===== src/rtl/hazard_pkg.sv =====
// Shared definitions for the load-use hazard unit: FSM state encoding and
// the opcode constants the comparators match against.
package hazard_pkg;

    typedef enum logic [1:0] {
        ST_IDLE  = 2'd0,
        ST_STALL = 2'd1,
        ST_FLUSH = 2'd2
    } hz_state_e;

    localparam logic [6:0] OPC_LOAD   = 7'b0000011;
    localparam logic [6:0] OPC_STORE  = 7'b0100011;
    localparam logic [6:0] OPC_OP     = 7'b0110011;
    localparam logic [6:0] OPC_BRANCH = 7'b1100011;

    // Opcode that marks an execute-stage instruction as a load.
    localparam logic [6:0] LOAD_OPC = OPC_LOAD;

endpackage


===== src/rtl/sat_counter.sv =====
// Saturating event counter: counts up on inc and holds at all-ones.
module sat_counter
    import hazard_pkg::*;
#(
    parameter int CNT_W = 16
) (
    input  logic             clk,
    input  logic             rst_n,
    input  logic             inc,
    output logic [CNT_W-1:0] count
);

    localparam logic [CNT_W-1:0] CNT_MAX = '1;

    logic [CNT_W-1:0] count_reg;

    // Increment on each event until the maximum value is reached.
    always_ff @(posedge clk) begin
        if (!rst_n) begin
            count_reg <= '0;
        end else if (inc && (count_reg != CNT_MAX)) begin
            count_reg <= count_reg + CNT_W'(1);
        end
    end

    assign count = count_reg;

endmodule


===== src/rtl/hazard_unit_param.sv =====
// Load-use hazard detection with a configurable stall length, plus
// taken-branch flush control and a saturating count of detected hazards.
module hazard_unit_param
    import hazard_pkg::*;
#(
    parameter int                    OPCODE_W = 7,
    parameter int                    REG_AW   = 5,
    parameter int                    LOAD_LAT = 1,
    parameter logic [OPCODE_W-1:0]   LOAD_OPC = OPCODE_W'(hazard_pkg::LOAD_OPC),
    parameter int                    CNT_W    = 16
) (
    input  logic                clk,
    input  logic                rst_n,
    input  logic                id_valid,
    input  logic                id_rs1_used,
    input  logic                id_rs2_used,
    input  logic [REG_AW-1:0]   id_rs1,
    input  logic [REG_AW-1:0]   id_rs2,
    input  logic                ex_valid,
    input  logic [OPCODE_W-1:0] ex_opcode,
    input  logic [REG_AW-1:0]   ex_rd,
    input  logic                branch_taken,
    output logic                stall,
    output logic                bubble_ex,
    output logic                flush_if_id,
    output logic                busy,
    output logic [CNT_W-1:0]    stall_events
);

    localparam int                   CNT_BITS = $clog2(LOAD_LAT + 1);
    localparam logic [CNT_BITS-1:0]  CNT_LOAD = CNT_BITS'(LOAD_LAT - 1);
    localparam logic [CNT_BITS-1:0]  CNT_ONE  = CNT_BITS'(1);

    hz_state_e             state_reg, state_next;
    logic [CNT_BITS-1:0]   cnt_reg, cnt_next;

    logic [1:0]            src_used;
    logic [REG_AW-1:0]     src_addr [2];
    logic [1:0]            src_match;
    logic                  ex_is_load;
    logic                  hazard_raw;
    logic                  hazard_accept;

    assign src_used    = {id_rs2_used, id_rs1_used};
    assign src_addr[0] = id_rs1;
    assign src_addr[1] = id_rs2;

    // One comparator per decode source operand against the load destination.
    generate
        for (genvar gi = 0; gi < 2; gi++) begin : g_src_cmp
            assign src_match[gi] = src_used[gi] && (src_addr[gi] == ex_rd);
        end
    endgenerate

    // x0 never produces a real dependency, so a load to it is ignored.
    assign ex_is_load    = ex_valid && (ex_opcode == LOAD_OPC) && (ex_rd != '0);
    assign hazard_raw    = ex_is_load && id_valid && (|src_match);
    assign hazard_accept = rst_n && (state_reg == ST_IDLE) && hazard_raw && !branch_taken;

    // Output decode: branch wins, then IDLE hazard / STALL hold / FLUSH squash.
    always_comb begin
        stall       = 1'b0;
        bubble_ex   = 1'b0;
        flush_if_id = 1'b0;
        if (rst_n) begin
            if (branch_taken) begin
                flush_if_id = 1'b1;
                bubble_ex   = 1'b1;
            end else begin
                case (state_reg)
                    ST_IDLE: begin
                        stall     = hazard_raw;
                        bubble_ex = hazard_raw;
                    end
                    ST_STALL: begin
                        stall     = 1'b1;
                        bubble_ex = 1'b1;
                    end
                    ST_FLUSH: begin
                        flush_if_id = 1'b1;
                    end
                    default: ;
                endcase
            end
        end
    end

    assign busy = rst_n && (state_reg != ST_IDLE);

    // Next-state logic; the first stall cycle is spent in IDLE, so STALL
    // covers the remaining LOAD_LAT-1 cycles.
    always_comb begin
        state_next = state_reg;
        cnt_next   = cnt_reg;
        if (branch_taken) begin
            state_next = ST_FLUSH;
            cnt_next   = '0;
        end else begin
            case (state_reg)
                ST_IDLE: begin
                    if (hazard_raw && (LOAD_LAT > 1)) begin
                        state_next = ST_STALL;
                        cnt_next   = CNT_LOAD;
                    end
                end
                ST_STALL: begin
                    if (cnt_reg == CNT_ONE) begin
                        state_next = ST_IDLE;
                        cnt_next   = '0;
                    end else begin
                        cnt_next = cnt_reg - CNT_ONE;
                    end
                end
                ST_FLUSH: begin
                    state_next = ST_IDLE;
                    cnt_next   = '0;
                end
                default: begin
                    state_next = ST_IDLE;
                    cnt_next   = '0;
                end
            endcase
        end
    end

    // State register with synchronous active-low reset.
    always_ff @(posedge clk) begin
        if (!rst_n) begin
            state_reg <= ST_IDLE;
            cnt_reg   <= '0;
        end else begin
            state_reg <= state_next;
            cnt_reg   <= cnt_next;
        end
    end

    sat_counter #(
        .CNT_W (CNT_W)
    ) u_evt_cnt (
        .clk   (clk),
        .rst_n (rst_n),
        .inc   (hazard_accept),
        .count (stall_events)
    );

endmodule


===== config.mk =====
export PLATFORM = ihp-sg13g2
export DESIGN_NAME = hazard_unit_param
export DESIGN_NICKNAME = d
export VERILOG_FILES = /design/src/rtl/hazard_pkg.sv /design/src/rtl/sat_counter.sv /design/src/rtl/hazard_unit_param.sv
export SDC_FILE = /design/constraint.sdc
export NUM_CORES = 1
export LEC_CHECK = 0
export ABC_CLOCK_PERIOD_IN_PS = 3050
export BUFFER_PORTS_ARGS = -buffer_cell sg13g2_buf_2
export CAP_MARGIN = 25
export CORE_AREA = 22 22 95 98
export CTS_CLUSTER_DIAMETER = 60
export DETAILED_ROUTE_END_ITERATION = 8
export DIE_AREA = 0 0 117 120
export PLACE_DENSITY = 0.64
export SLEW_MARGIN = 20
export SYNTH_ARGS = -nofsm -noshare
export SYNTH_HDL_FRONTEND = slang
export SYNTH_SLANG_ARGS = --single-unit
export TNS_END_PERCENT = 20

===== constraint.sdc =====
create_clock -name clk -period 3.05 [get_ports clk]
set_clock_uncertainty 0.2 [all_clocks]
set_input_delay 0.4575 -clock clk [delete_from_list [all_inputs] [get_ports clk]]
set_output_delay 0.4575 -clock clk [all_outputs]
set_load 0.02 [all_outputs]

==> results of run 1 <==
cell usage after synthesis:
| cell type | count |
|---|---|
| xnor2_1 | 3 |
| and3_1 | 2 |
| nand4_1 | 7 |
| inv_1 | 9 |
| nor4_1 | 3 |
| nand2b_1 | 1 |
| buf_8 | 1 |
| a22oi_1 | 1 |
| nor4_2 | 2 |
| dfrbpq_1 | 17 |
| nand2_1 | 6 |
| a21oi_1 | 3 |
| nor3_1 | 5 |
| xor2_1 | 8 |
| nor2_1 | 15 |
| or3_1 | 1 |
| buf_1 | 3 |
| or2_1 | 2 |
| or4_1 | 3 |
| mux2_1 | 10 |
| nand3_1 | 9 |
| tiehi | 1 |
| a221oi_1 | 2 |
| nor2b_1 | 2 |
| a21o_1 | 1 |
| and4_1 | 2 |
| and2_1 | 14 |
cells by family (layout without fill, tap and decap cells):
| kind of cell | count (synthesis) | count (layout) |
|---|---|---|
| compound gates | 7 | 7 |
| xor+xnor | 11 | 11 |
| buf+inv | 13 | 71 |
| flops | 17 | 17 |
| mux | 10 | 10 |
| other cells | 1 | 17 |
| simple gates | 74 | 74 |
path summary, 6_finish.rpt:
| kind | start | end | slack (ns) | depth (start not counted) |
|---|---|---|---|---|
| setup reg to reg | state_reg[1]$_SDFFE_PN0P_ | u_evt_cnt.count[13]$_SDFFE_PN0P_ | 1.20 | 7 |
| setup / recovery | rst_n | stall | 0.94 | 6 |
| hold / removal | u_evt_cnt.count[15]$_SDFFE_PN0P_ | u_evt_cnt.count[15]$_SDFFE_PN0P_ | 0.15 | 2 |
| hold reg to reg | u_evt_cnt.count[15]$_SDFFE_PN0P_ | u_evt_cnt.count[15]$_SDFFE_PN0P_ | 0.15 | 2 |
cells in the final DEF, fill, tap and decap left out:
cell type / n
nand4_1: 7
nor4_1: 3
tiehi: 17
nor2_1: 15
xor2_1: 8
buf_2: 48
and4_1: 2
a22oi_1: 1
inv_1: 12
and3_1: 2
a21o_1: 1
nand3_1: 9
a221oi_1: 2
or2_1: 2
nor2b_1: 2
a21oi_1: 3
and2_1: 14
xnor2_1: 3
nand2b_1: 1
or3_1: 1
dfrbpq_1: 17
mux2_1: 10
buf_1: 6
nand2_1: 6
nor4_2: 2
buf_4: 5
nor3_1: 5
or4_1: 3
cell type report:
type	count	area [um^2]	share of cell area, %
Timing Repair Buffer	54	479	17.7
Clock inverter	3	16.3	0.603
Multi-Input combinational cell	102	1140	41.9
Sequential cell	17	833	30.7
Inverter	9	49.0	1.81
Clock buffer	5	72.6	2.68
Tie cell	17	123	4.55
layer usage:
metal / track usage [%] / up-vias
Metal5: 0 / -
Metal4: 0.313 / 0
Metal3: 8.61 / 25
Metal2: 12.0 / 458
Metal1: - / 608
report_power, final:
part	internal (mW)	total, mW	switching (mW)
logic	0.0182	0.0366	0.0184
clock network	0.0631	0.116	0.0531
registers	0.302	0.302	0.000208
per-stage QoR:
stage	utilization, %	setup WS [ns]	hold slack [ns]	instance area, um^2
6_report	52.0	0.943	0.145	2710
5_1_grt	52.0	0.815	0.175	2710
4_1_cts	52.0	0.934	0.149	2710
3_5_place_dp	50.3	0.771	0.138	2620
3_3_place_gp	50.3	0.907	0.127	2620
2_1_floorplan	-	1.05	0.157	2190
critical path: stages:
cell     delay (ns)
buf_2          0.08
nand4_1        0.09
or4_1          0.21
or4_1          0.19
nor4_2         0.24
buf_2          0.18
==> impl_metrics.toml, run 1 <==
[pwr]
p_leak_nw = 167
p_per_area_nw_per_um2 = 168
power_mw = 0.455
ir_worst_vdd_uv = 932

[yosys]
yosys-top-cells-area = "dfrbpq_1, mux2_1, and2_1, xor2_1, nor2_1"
syn_area_per_cell_um2 = 15.6
synth-simple-area-share_pct = 34.5
yosysWarnings = 1
seq_area_frac_synth_pct = 40.2
synth_cell_types = 27
synth_compound_area_share_pct = 3.85
synth_comb_area_leader = "simple AND/OR/NAND/NOR gates"
syn-cell-area_um2 = 2070
syn_inst = 133
yosys.area.top_type_share_pct = 40.2
synthMuxAreaShare_pct = 8.76
yosys.area.top_type = "dfrbpq_1"
ys_seq_elements = 17
synth_xor_area_share_pct = 7.71

[route]
wl_metal2_um = 2380
drt_first_pass_iters = 4
remaining_drc_errors = 0
finalWirelength_um = 4860
vias = 1091
viasPerCell = 5.27
drt_iter0_drc = 64
dr_wl_metal4_um = 135
highest_layer = "Metal4"
wl_metal3_um = 2350
ant_nets = 0
detail_route.wl_per_cell_um = 23.5

[sta]
tightest_slew_ns = 0.320
setup_violations = 0
clock.fmax_ghz = 0.475
min_period_over_period_pct = 69.1
timing.final.max_slew_violations = 0
layout_min_cycle_time_ns = 2.11
fin_tns_setup_ns = 0
drv_fanout = 0
hold_viol = 0
rsz0062_at_grt = "no"
slew_headroom_pct = 87.2

[grt]
grt_pass1_wl_um = 7760
grt_overflow_total = 0
antenna_found_initial = 0
grt_max_degree = 9
grt_pass1_vias = 1214
grt_usage_pct = 5.11

[die]
die_h_um = 120
die_area_um2 = 14000
taps = 0
die_x_um = 117
core_um2 = 5210
initial_utilization_pct = 39.8
rows = 19
boundaryPins = 49

[cells_and_area]
drive_gt1_share_pct = 26.6
largest_reg_flops = 16
nets = 235
nFillCells = 307
areaGrowthSynthToFinish_pct = 30.9
stdcell_count = 207
antenna_cells = 0

[clock_tree]
path_clk_slew_ns = 0.04
cts_buffers = 5
cts_hold_buf = 0
cts_buffer_depth = 2
cts_tree = "built"
cts_setup_buffers = 0
cts-resized-gates = 0
cts_root_buf = "buf_4"
cts.sinks = 17
clkLatencyLatePin_ns = 0.19
htree_levels = 2

[placement]
place_congestion = 0.605
portBuffers = 48
placed_cells = 199
hpwl_um = 4120

[outcome]
status = "finished, final reports clean"

[worst_hold_path]
hp-class = "reg -> reg"

[worst_setup_path]
crit_path_max_fanout = 6
path_class = "in -> out"
worst_setup_path_start_kind = "input port"
required_ns = 2.39
worst_setup_path_end_kind = "primary output"
cp.arrival_ns = 1.45

[run]
cap_viol_max_count = 0
No activity file was read; power rests on OpenSTA's default activity.
==> inputs of run 2 (changes only) <==
ABC_AREA = 1   (was unset)
ABC_CLOCK_PERIOD_IN_PS = 1900   (was 3050)
CORE_AREA = 22 22 96 99   (was 22 22 95 98)
DIE_AREA = 0 0 118 121   (was 0 0 117 120)
PLACE_DENSITY = 0.65   (was 0.64)
clock period = 1.9 ns   (was 3.05 ns; I/O delays follow)
==> run 2 against run 1 <==
Cell area grew 1.7%. Critical path depth rose by 4. Cell count up 18%. Combinational power rose by 52%. Core utilization down 2.7 points. Routed wire length is 6.6% lower. Critical endpoint is now u_evt_cnt.count[10]$_SDFFE_PN0P_. Largest cell class unchanged. Largest power group unchanged. Highest routed layer unchanged.
==> impl_metrics.toml, run 2 <==
[outcome]
status = "finished, final reports clean"

[sta]
fin_tns_setup_ns = 0
drv_fanout = 0
tightest_slew_ns = 0.179
clock.fmax_ghz = 0.586
rsz0062_at_grt = "yes"
layout_min_cycle_time_ns = 1.71
slew_headroom_pct = 92.9
min_period_over_period_pct = 89.7
hold_viol = 0
setup_violations = 0
timing.final.max_slew_violations = 0

[pwr]
p_per_area_nw_per_um2 = 263
p_leak_nw = 181
power_mw = 0.726
ir_worst_vdd_uv = 3000

[route]
finalWirelength_um = 4540
viasPerCell = 4.69
drt_iter0_drc = 54
detail_route.wl_per_cell_um = 18.5
drt_first_pass_iters = 4
vias = 1149
remaining_drc_errors = 0
ant_nets = 0

[die]
boundaryPins = 49
die_area_um2 = 14300
taps = 0
die_h_um = 121
die_x_um = 118
core_um2 = 5590
initial_utilization_pct = 37.7
rows = 20

[worst_setup_path]
reg2reg_slack_ns = 0.19
crit_path_max_fanout = 5
reg2reg_from = "u_evt_cnt.count[1]$_SDFFE_PN0P_"
r2r_cells = 10
rr_endpoint = "u_evt_cnt.count[10]$_SDFFE_PN0P_"
worst_setup_path_end_kind = "flop"
required_ns = 1.77
path_class = "reg -> reg"
cp.arrival_ns = 1.58
worst_setup_path_start_kind = "flop"

[yosys]
synth_ff_type = "dfrbpq_1"
yosysWarnings = 1
yosys-top-cells-area = "dfrbpq_1, nand2_1, nor2_1, nand3_1, inv_1"
synth_most_common_cell = "nand2_1"
syn-cell-area_um2 = 2110
yosys.area.top_type_share_pct = 39.5
yosys.area.top_type = "dfrbpq_1"
ys_seq_elements = 17
syn_inst = 165
synth_cell_types = 23
ys_top_cells_by_count = "nand2_1, nor2_1, inv_1"
syn_area_per_cell_um2 = 12.8
seq_area_frac_synth_pct = 39.5

[clock_tree]
clkLatencyLatePin_ns = 0.19
cts_root_buf = "buf_4"
cts_buffers = 5
cts_setup_buffers = 0
cts.sinks = 17
path_clk_slew_ns = 0.04
cts_tree = "built"
htree_levels = 2
cts_hold_buf = 0
cts-resized-gates = 0
cts_buffer_depth = 2

[placement]
hpwl_um = 3860
portBuffers = 48
place_congestion = 0.550

[cells_and_area]
largest_reg_flops = 16
nFillCells = 373
nets = 273
areaGrowthSynthToFinish_pct = 30.8
drive_gt1_share_pct = 24.5
final_common_cell = "buf_2"
mostFrequentLayoutCells = "buf_2, nand2_1, inv_1, nor2_1"
antenna_cells = 0

[grt]
antenna_found_initial = 0
grt_pass1_vias = 1179
grt_max_degree = 9
grt_overflow_total = 0
grt_usage_pct = 4.63
grt_pass1_wl_um = 7060

[worst_hold_path]
min_to = "state_reg[1]$_SDFFE_PN0P_"
min_path_cells = 3
hp-class = "in -> reg"
hp-start = "branch_taken"

[run]
cap_viol_max_count = 0
==> run 2: changes by cell type after synthesis, sizes merged, moves of 4 or more <==
cell / delta
a21oi: +8
and2: -12
inv: +14
mux2: -10
nand2: +21
nand3: +6
nor2: +10
nor2b: +7
nor3: +7
nor4: -4
xor2: -5
==> run 2: layout make-up <==
class                      count  area (um^2)  share of cell area (%)
sequential                    17          833                    30.2
clock buffer                   5         72.6                    2.63
multi-input combinational    120         1060                    38.4
clock inverter                 3         16.3                   0.592
tie                           17          123                    4.48
inverter                      23          125                    4.54
timing repair buffer          60          528                    19.2
==> run 2: metal layers <==
| layer | wire length, um | up-vias | GRT usage (%) |
|---|---|---|---|
| Metal4 | 39 | 0 | 0 |
| Metal1 | - | 683 | - |
| Metal5 | 0 | - | 0 |
| Metal3 | 1870 | 10 | 6.82 |
| Metal2 | 2640 | 456 | 12.5 |
==> run 2: worst max path at each step <==
stage,start,endpoint,depth (start not counted),slack [ns]
after CTS,u_evt_cnt.count[0]$_SDFFE_PN0P_,u_evt_cnt.count[12]$_SDFFE_PN0P_,11,0.17
after global placement,ex_rd[0],u_evt_cnt.count[13]$_SDFFE_PN0P_,11,0.13
final,u_evt_cnt.count[1]$_SDFFE_PN0P_,u_evt_cnt.count[10]$_SDFFE_PN0P_,10,0.19
after global routing,u_evt_cnt.count[1]$_SDFFE_PN0P_,u_evt_cnt.count[11]$_SDFFE_PN0P_,10,-0.004
after detailed placement,ex_rd[0],u_evt_cnt.count[13]$_SDFFE_PN0P_,11,0.12
after floorplan,u_evt_cnt.count[1]$_SDFFE_PN0P_,u_evt_cnt.count[6]$_SDFFE_PN0P_,11,0.14
==> run 2: cells by family (layout without fill, tap and decap cells) <==
kind of cell           Yosys count  after routing  synth area share (%)
AO/OA/AOI/OAI                   16             16                  7.32
AND/OR/NAND/NOR                 99             99                  39.5
buffers and inverters           27             91                  9.91
other                            1             17                 0.345
flip-flops                      17             17                  39.5
XOR/XNOR                         5              5                  3.45
==> run 2: through the flow <==
stage               setup slack (ns)  utilization [%]  hold slack, ns  instance area [um^2]  cells
finish                         0.195             49.3          0.0777                  2760    245
global route                -0.00442             49.3          0.0828                  2760    245
CTS                            0.171             49.3          0.0764                  2750    245
detailed placement             0.125             47.7           0.113                  2660    237
global placement               0.132             47.7           0.113                  2660    237
floorplan                      0.140                -           0.144                  2220    181
==> run 2: critical path: stages (launching register included) <==
cell	delay [ns]
dfrbpq_1	0.22
nand3_1	0.13
nor3_2	0.10
nand4_1	0.16
nor3_1	0.18
nand4_1	0.17
nor3_1	0.16
buf_1	0.13
nor3_1	0.05
nor2b_1	0.06
nor2_1	0.03
==> run 2: report_power, final <==
group	switching, mW	internal, mW
clock network	0.0842	0.101
logic	0.0281	0.0277
registers	0.000244	0.484
total	0.112	0.613
==> inputs of run 3 (changes only) <==
CAP_MARGIN = unset   (was 25)
CTS_CLUSTER_DIAMETER = unset   (was 60)
REMOVE_ABC_BUFFERS = 1   (was unset)
==> run 3 against run 2 <==
Setup slack got worse by 0.056 ns. Critical path depth decreased by 1. Critical path type is now in -> out. Cell count is 0.82% higher. Global-route usage increased by 0.15 points. Clock power about the same. Critical endpoint is now stall. Via count rose by 0.52%. Core utilization grew 0.32 points.
==> impl_metrics.toml, run 3 (synthesis results as in run 2) <==
[sta]
hold_viol = 0
layout_min_cycle_time_ns = 1.76
clock.fmax_ghz = 0.568
min_period_over_period_pct = 92.7
tightest_slew_ns = 0.177
hold_ws_ns = 0.0773
setup_ws_ns = 0.138
setup_violations = 0
slew_headroom_pct = 92.9
drv_fanout = 0
timing.final.max_slew_violations = 0
rsz0062_at_grt = "no"

[route]
highest_layer = "Metal4"
drt_iter0_drc = 61
remaining_drc_errors = 0
viasPerCell = 4.68
wl_metal2_um = 2890
ant_nets = 0
finalWirelength_um = 4630
drt_first_pass_iters = 4
wl_metal3_um = 1670
vias = 1155
detail_route.wl_per_cell_um = 18.7
dr_wl_metal4_um = 72

[die]
die_h_um = 121
initial_utilization_pct = 37.7
die_area_um2 = 14300
taps = 0
rows = 20
die_x_um = 118
boundaryPins = 49
core_um2 = 5590

[worst_setup_path]
crit_path_max_fanout = 8
required_ns = 1.41
crit_path_cell_trace = "buf_2 > xor2_1 > nor3_1 > nand4_1 > o21ai_1 > nand2_1 > nor2_1 > buf_1 > buf_2"
cp_top_family = "buffers and inverters"
worst_setup_path_start_kind = "input port"
max_stage_delay_ns = 0.19
path_class = "in -> out"
cp_common_cell = "buf_2"
path_buf_inv = 3
cp.arrival_ns = 1.28
slowest_stage = "buf_1"
worst_setup_path_end_kind = "primary output"

[cells_and_area]
areaGrowthSynthToFinish_pct = 31.7
nFillCells = 356
stdcell_count = 247
largest_reg_flops = 16
antenna_cells = 0
nets = 275
mostFrequentLayoutCells = "buf_2, nand2_1, inv_1, nor2_1"
drive_gt1_share_pct = 23.9
final_common_cell = "buf_2"

[clock_tree]
cts_root_buf = "buf_4"
cts_setup_buffers = 0
cts_hold_buf = 0
htree_levels = 2
path_clk_slew_ns = 0.04
cts_tree = "built"
clkLatencyLatePin_ns = 0.19
cts.sinks = 17
cts_buffer_depth = 2
cts_buffers = 5

[pwr]
ir_worst_vdd_uv = 2110
p_per_area_nw_per_um2 = 262
p_leak_nw = 182
power_mw = 0.728

[grt]
grt_pass1_wl_um = 7290
antenna_found_initial = 0
grt_max_degree = 9
grt_usage_pct = 4.78
grt_overflow_total = 0
grt_pass1_vias = 1165

[placement]
hpwl_um = 4040
place_congestion = 0.525
placed_cells = 239
dpl_worst_slack_ns = 0.133
portBuffers = 48

[run]
cap_viol_max_count = 0

[worst_hold_path]
hp-class = "in -> reg"

[outcome]
status = "finished, final reports clean"
[run 3: changes by cell type in the layout (fill, tap and decap cells not counted)]
| cell | previous run | this run |
|---|---|---|
| buf_1 | 9 | 13 |
| buf_2 | 51 | 49 |
| nor3_1 | 10 | 9 |
| nor3_2 | 2 | 3 |
[run 3: power by group]
part           internal (mW)  switching, mW
Sequential             0.484       0.000319
Combinational         0.0280         0.0286
Clock                  0.101         0.0855
Total                  0.613          0.114
[run 3: final cells by class]
class | instances | area, um^2 | area share [%]
Tie cell | 17 | 123 | 4.45
Clock buffer | 5 | 72.6 | 2.62
Inverter | 23 | 125 | 4.51
Sequential cell | 17 | 833 | 30.0
Clock inverter | 3 | 16.3 | 0.589
Multi-Input combinational cell | 120 | 1070 | 38.4
Timing Repair Buffer | 62 | 539 | 19.4
[run 3: what timing repair did]
action | 4_1_cts | 5_1_grt
endpoints found under the hold margin | 0 | 0
setup endpoints to repair | 0 | 7
gates resized for setup | 0 | 2
[run 3: per-stage QoR]
step                TNS, ns  cell area, um^2  util, %
floorplan            -0.557             2140        -
global placement          0             2680     47.9
detailed placement        0             2680     47.9
CTS                       0             2770     49.5
global route              0             2770     49.6
finish                    0             2770     49.6
[run 3: tightest hold or removal path, stage by stage]
cell	delay (ns)
buf_2	0.06
nand2_1	0.06
inv_1	0.03
[run 3: per-layer routing]
layer	up-vias	global-route usage [%]
Metal2	452	14.0
Metal3	16	6.25
Metal5	-	0
Metal4	0	0
Metal1	687	-
[run 3: worst paths after layout]
check | startpoint | endpoint | slack, ns | depth (start not counted)
worst max-delay path | ex_rd[0] | stall | 0.14 | 9
worst min-delay path | branch_taken | state_reg[1]$_SDFFE_PN0P_ | 0.08 | 3
worst max register to register | u_evt_cnt.count[1]$_SDFFE_PN0P_ | u_evt_cnt.count[0]$_SDFFE_PN0P_ | 0.17 | 10
worst min register to register | u_evt_cnt.count[3]$_SDFFE_PN0P_ | u_evt_cnt.count[3]$_SDFFE_PN0P_ | 0.12 | 2
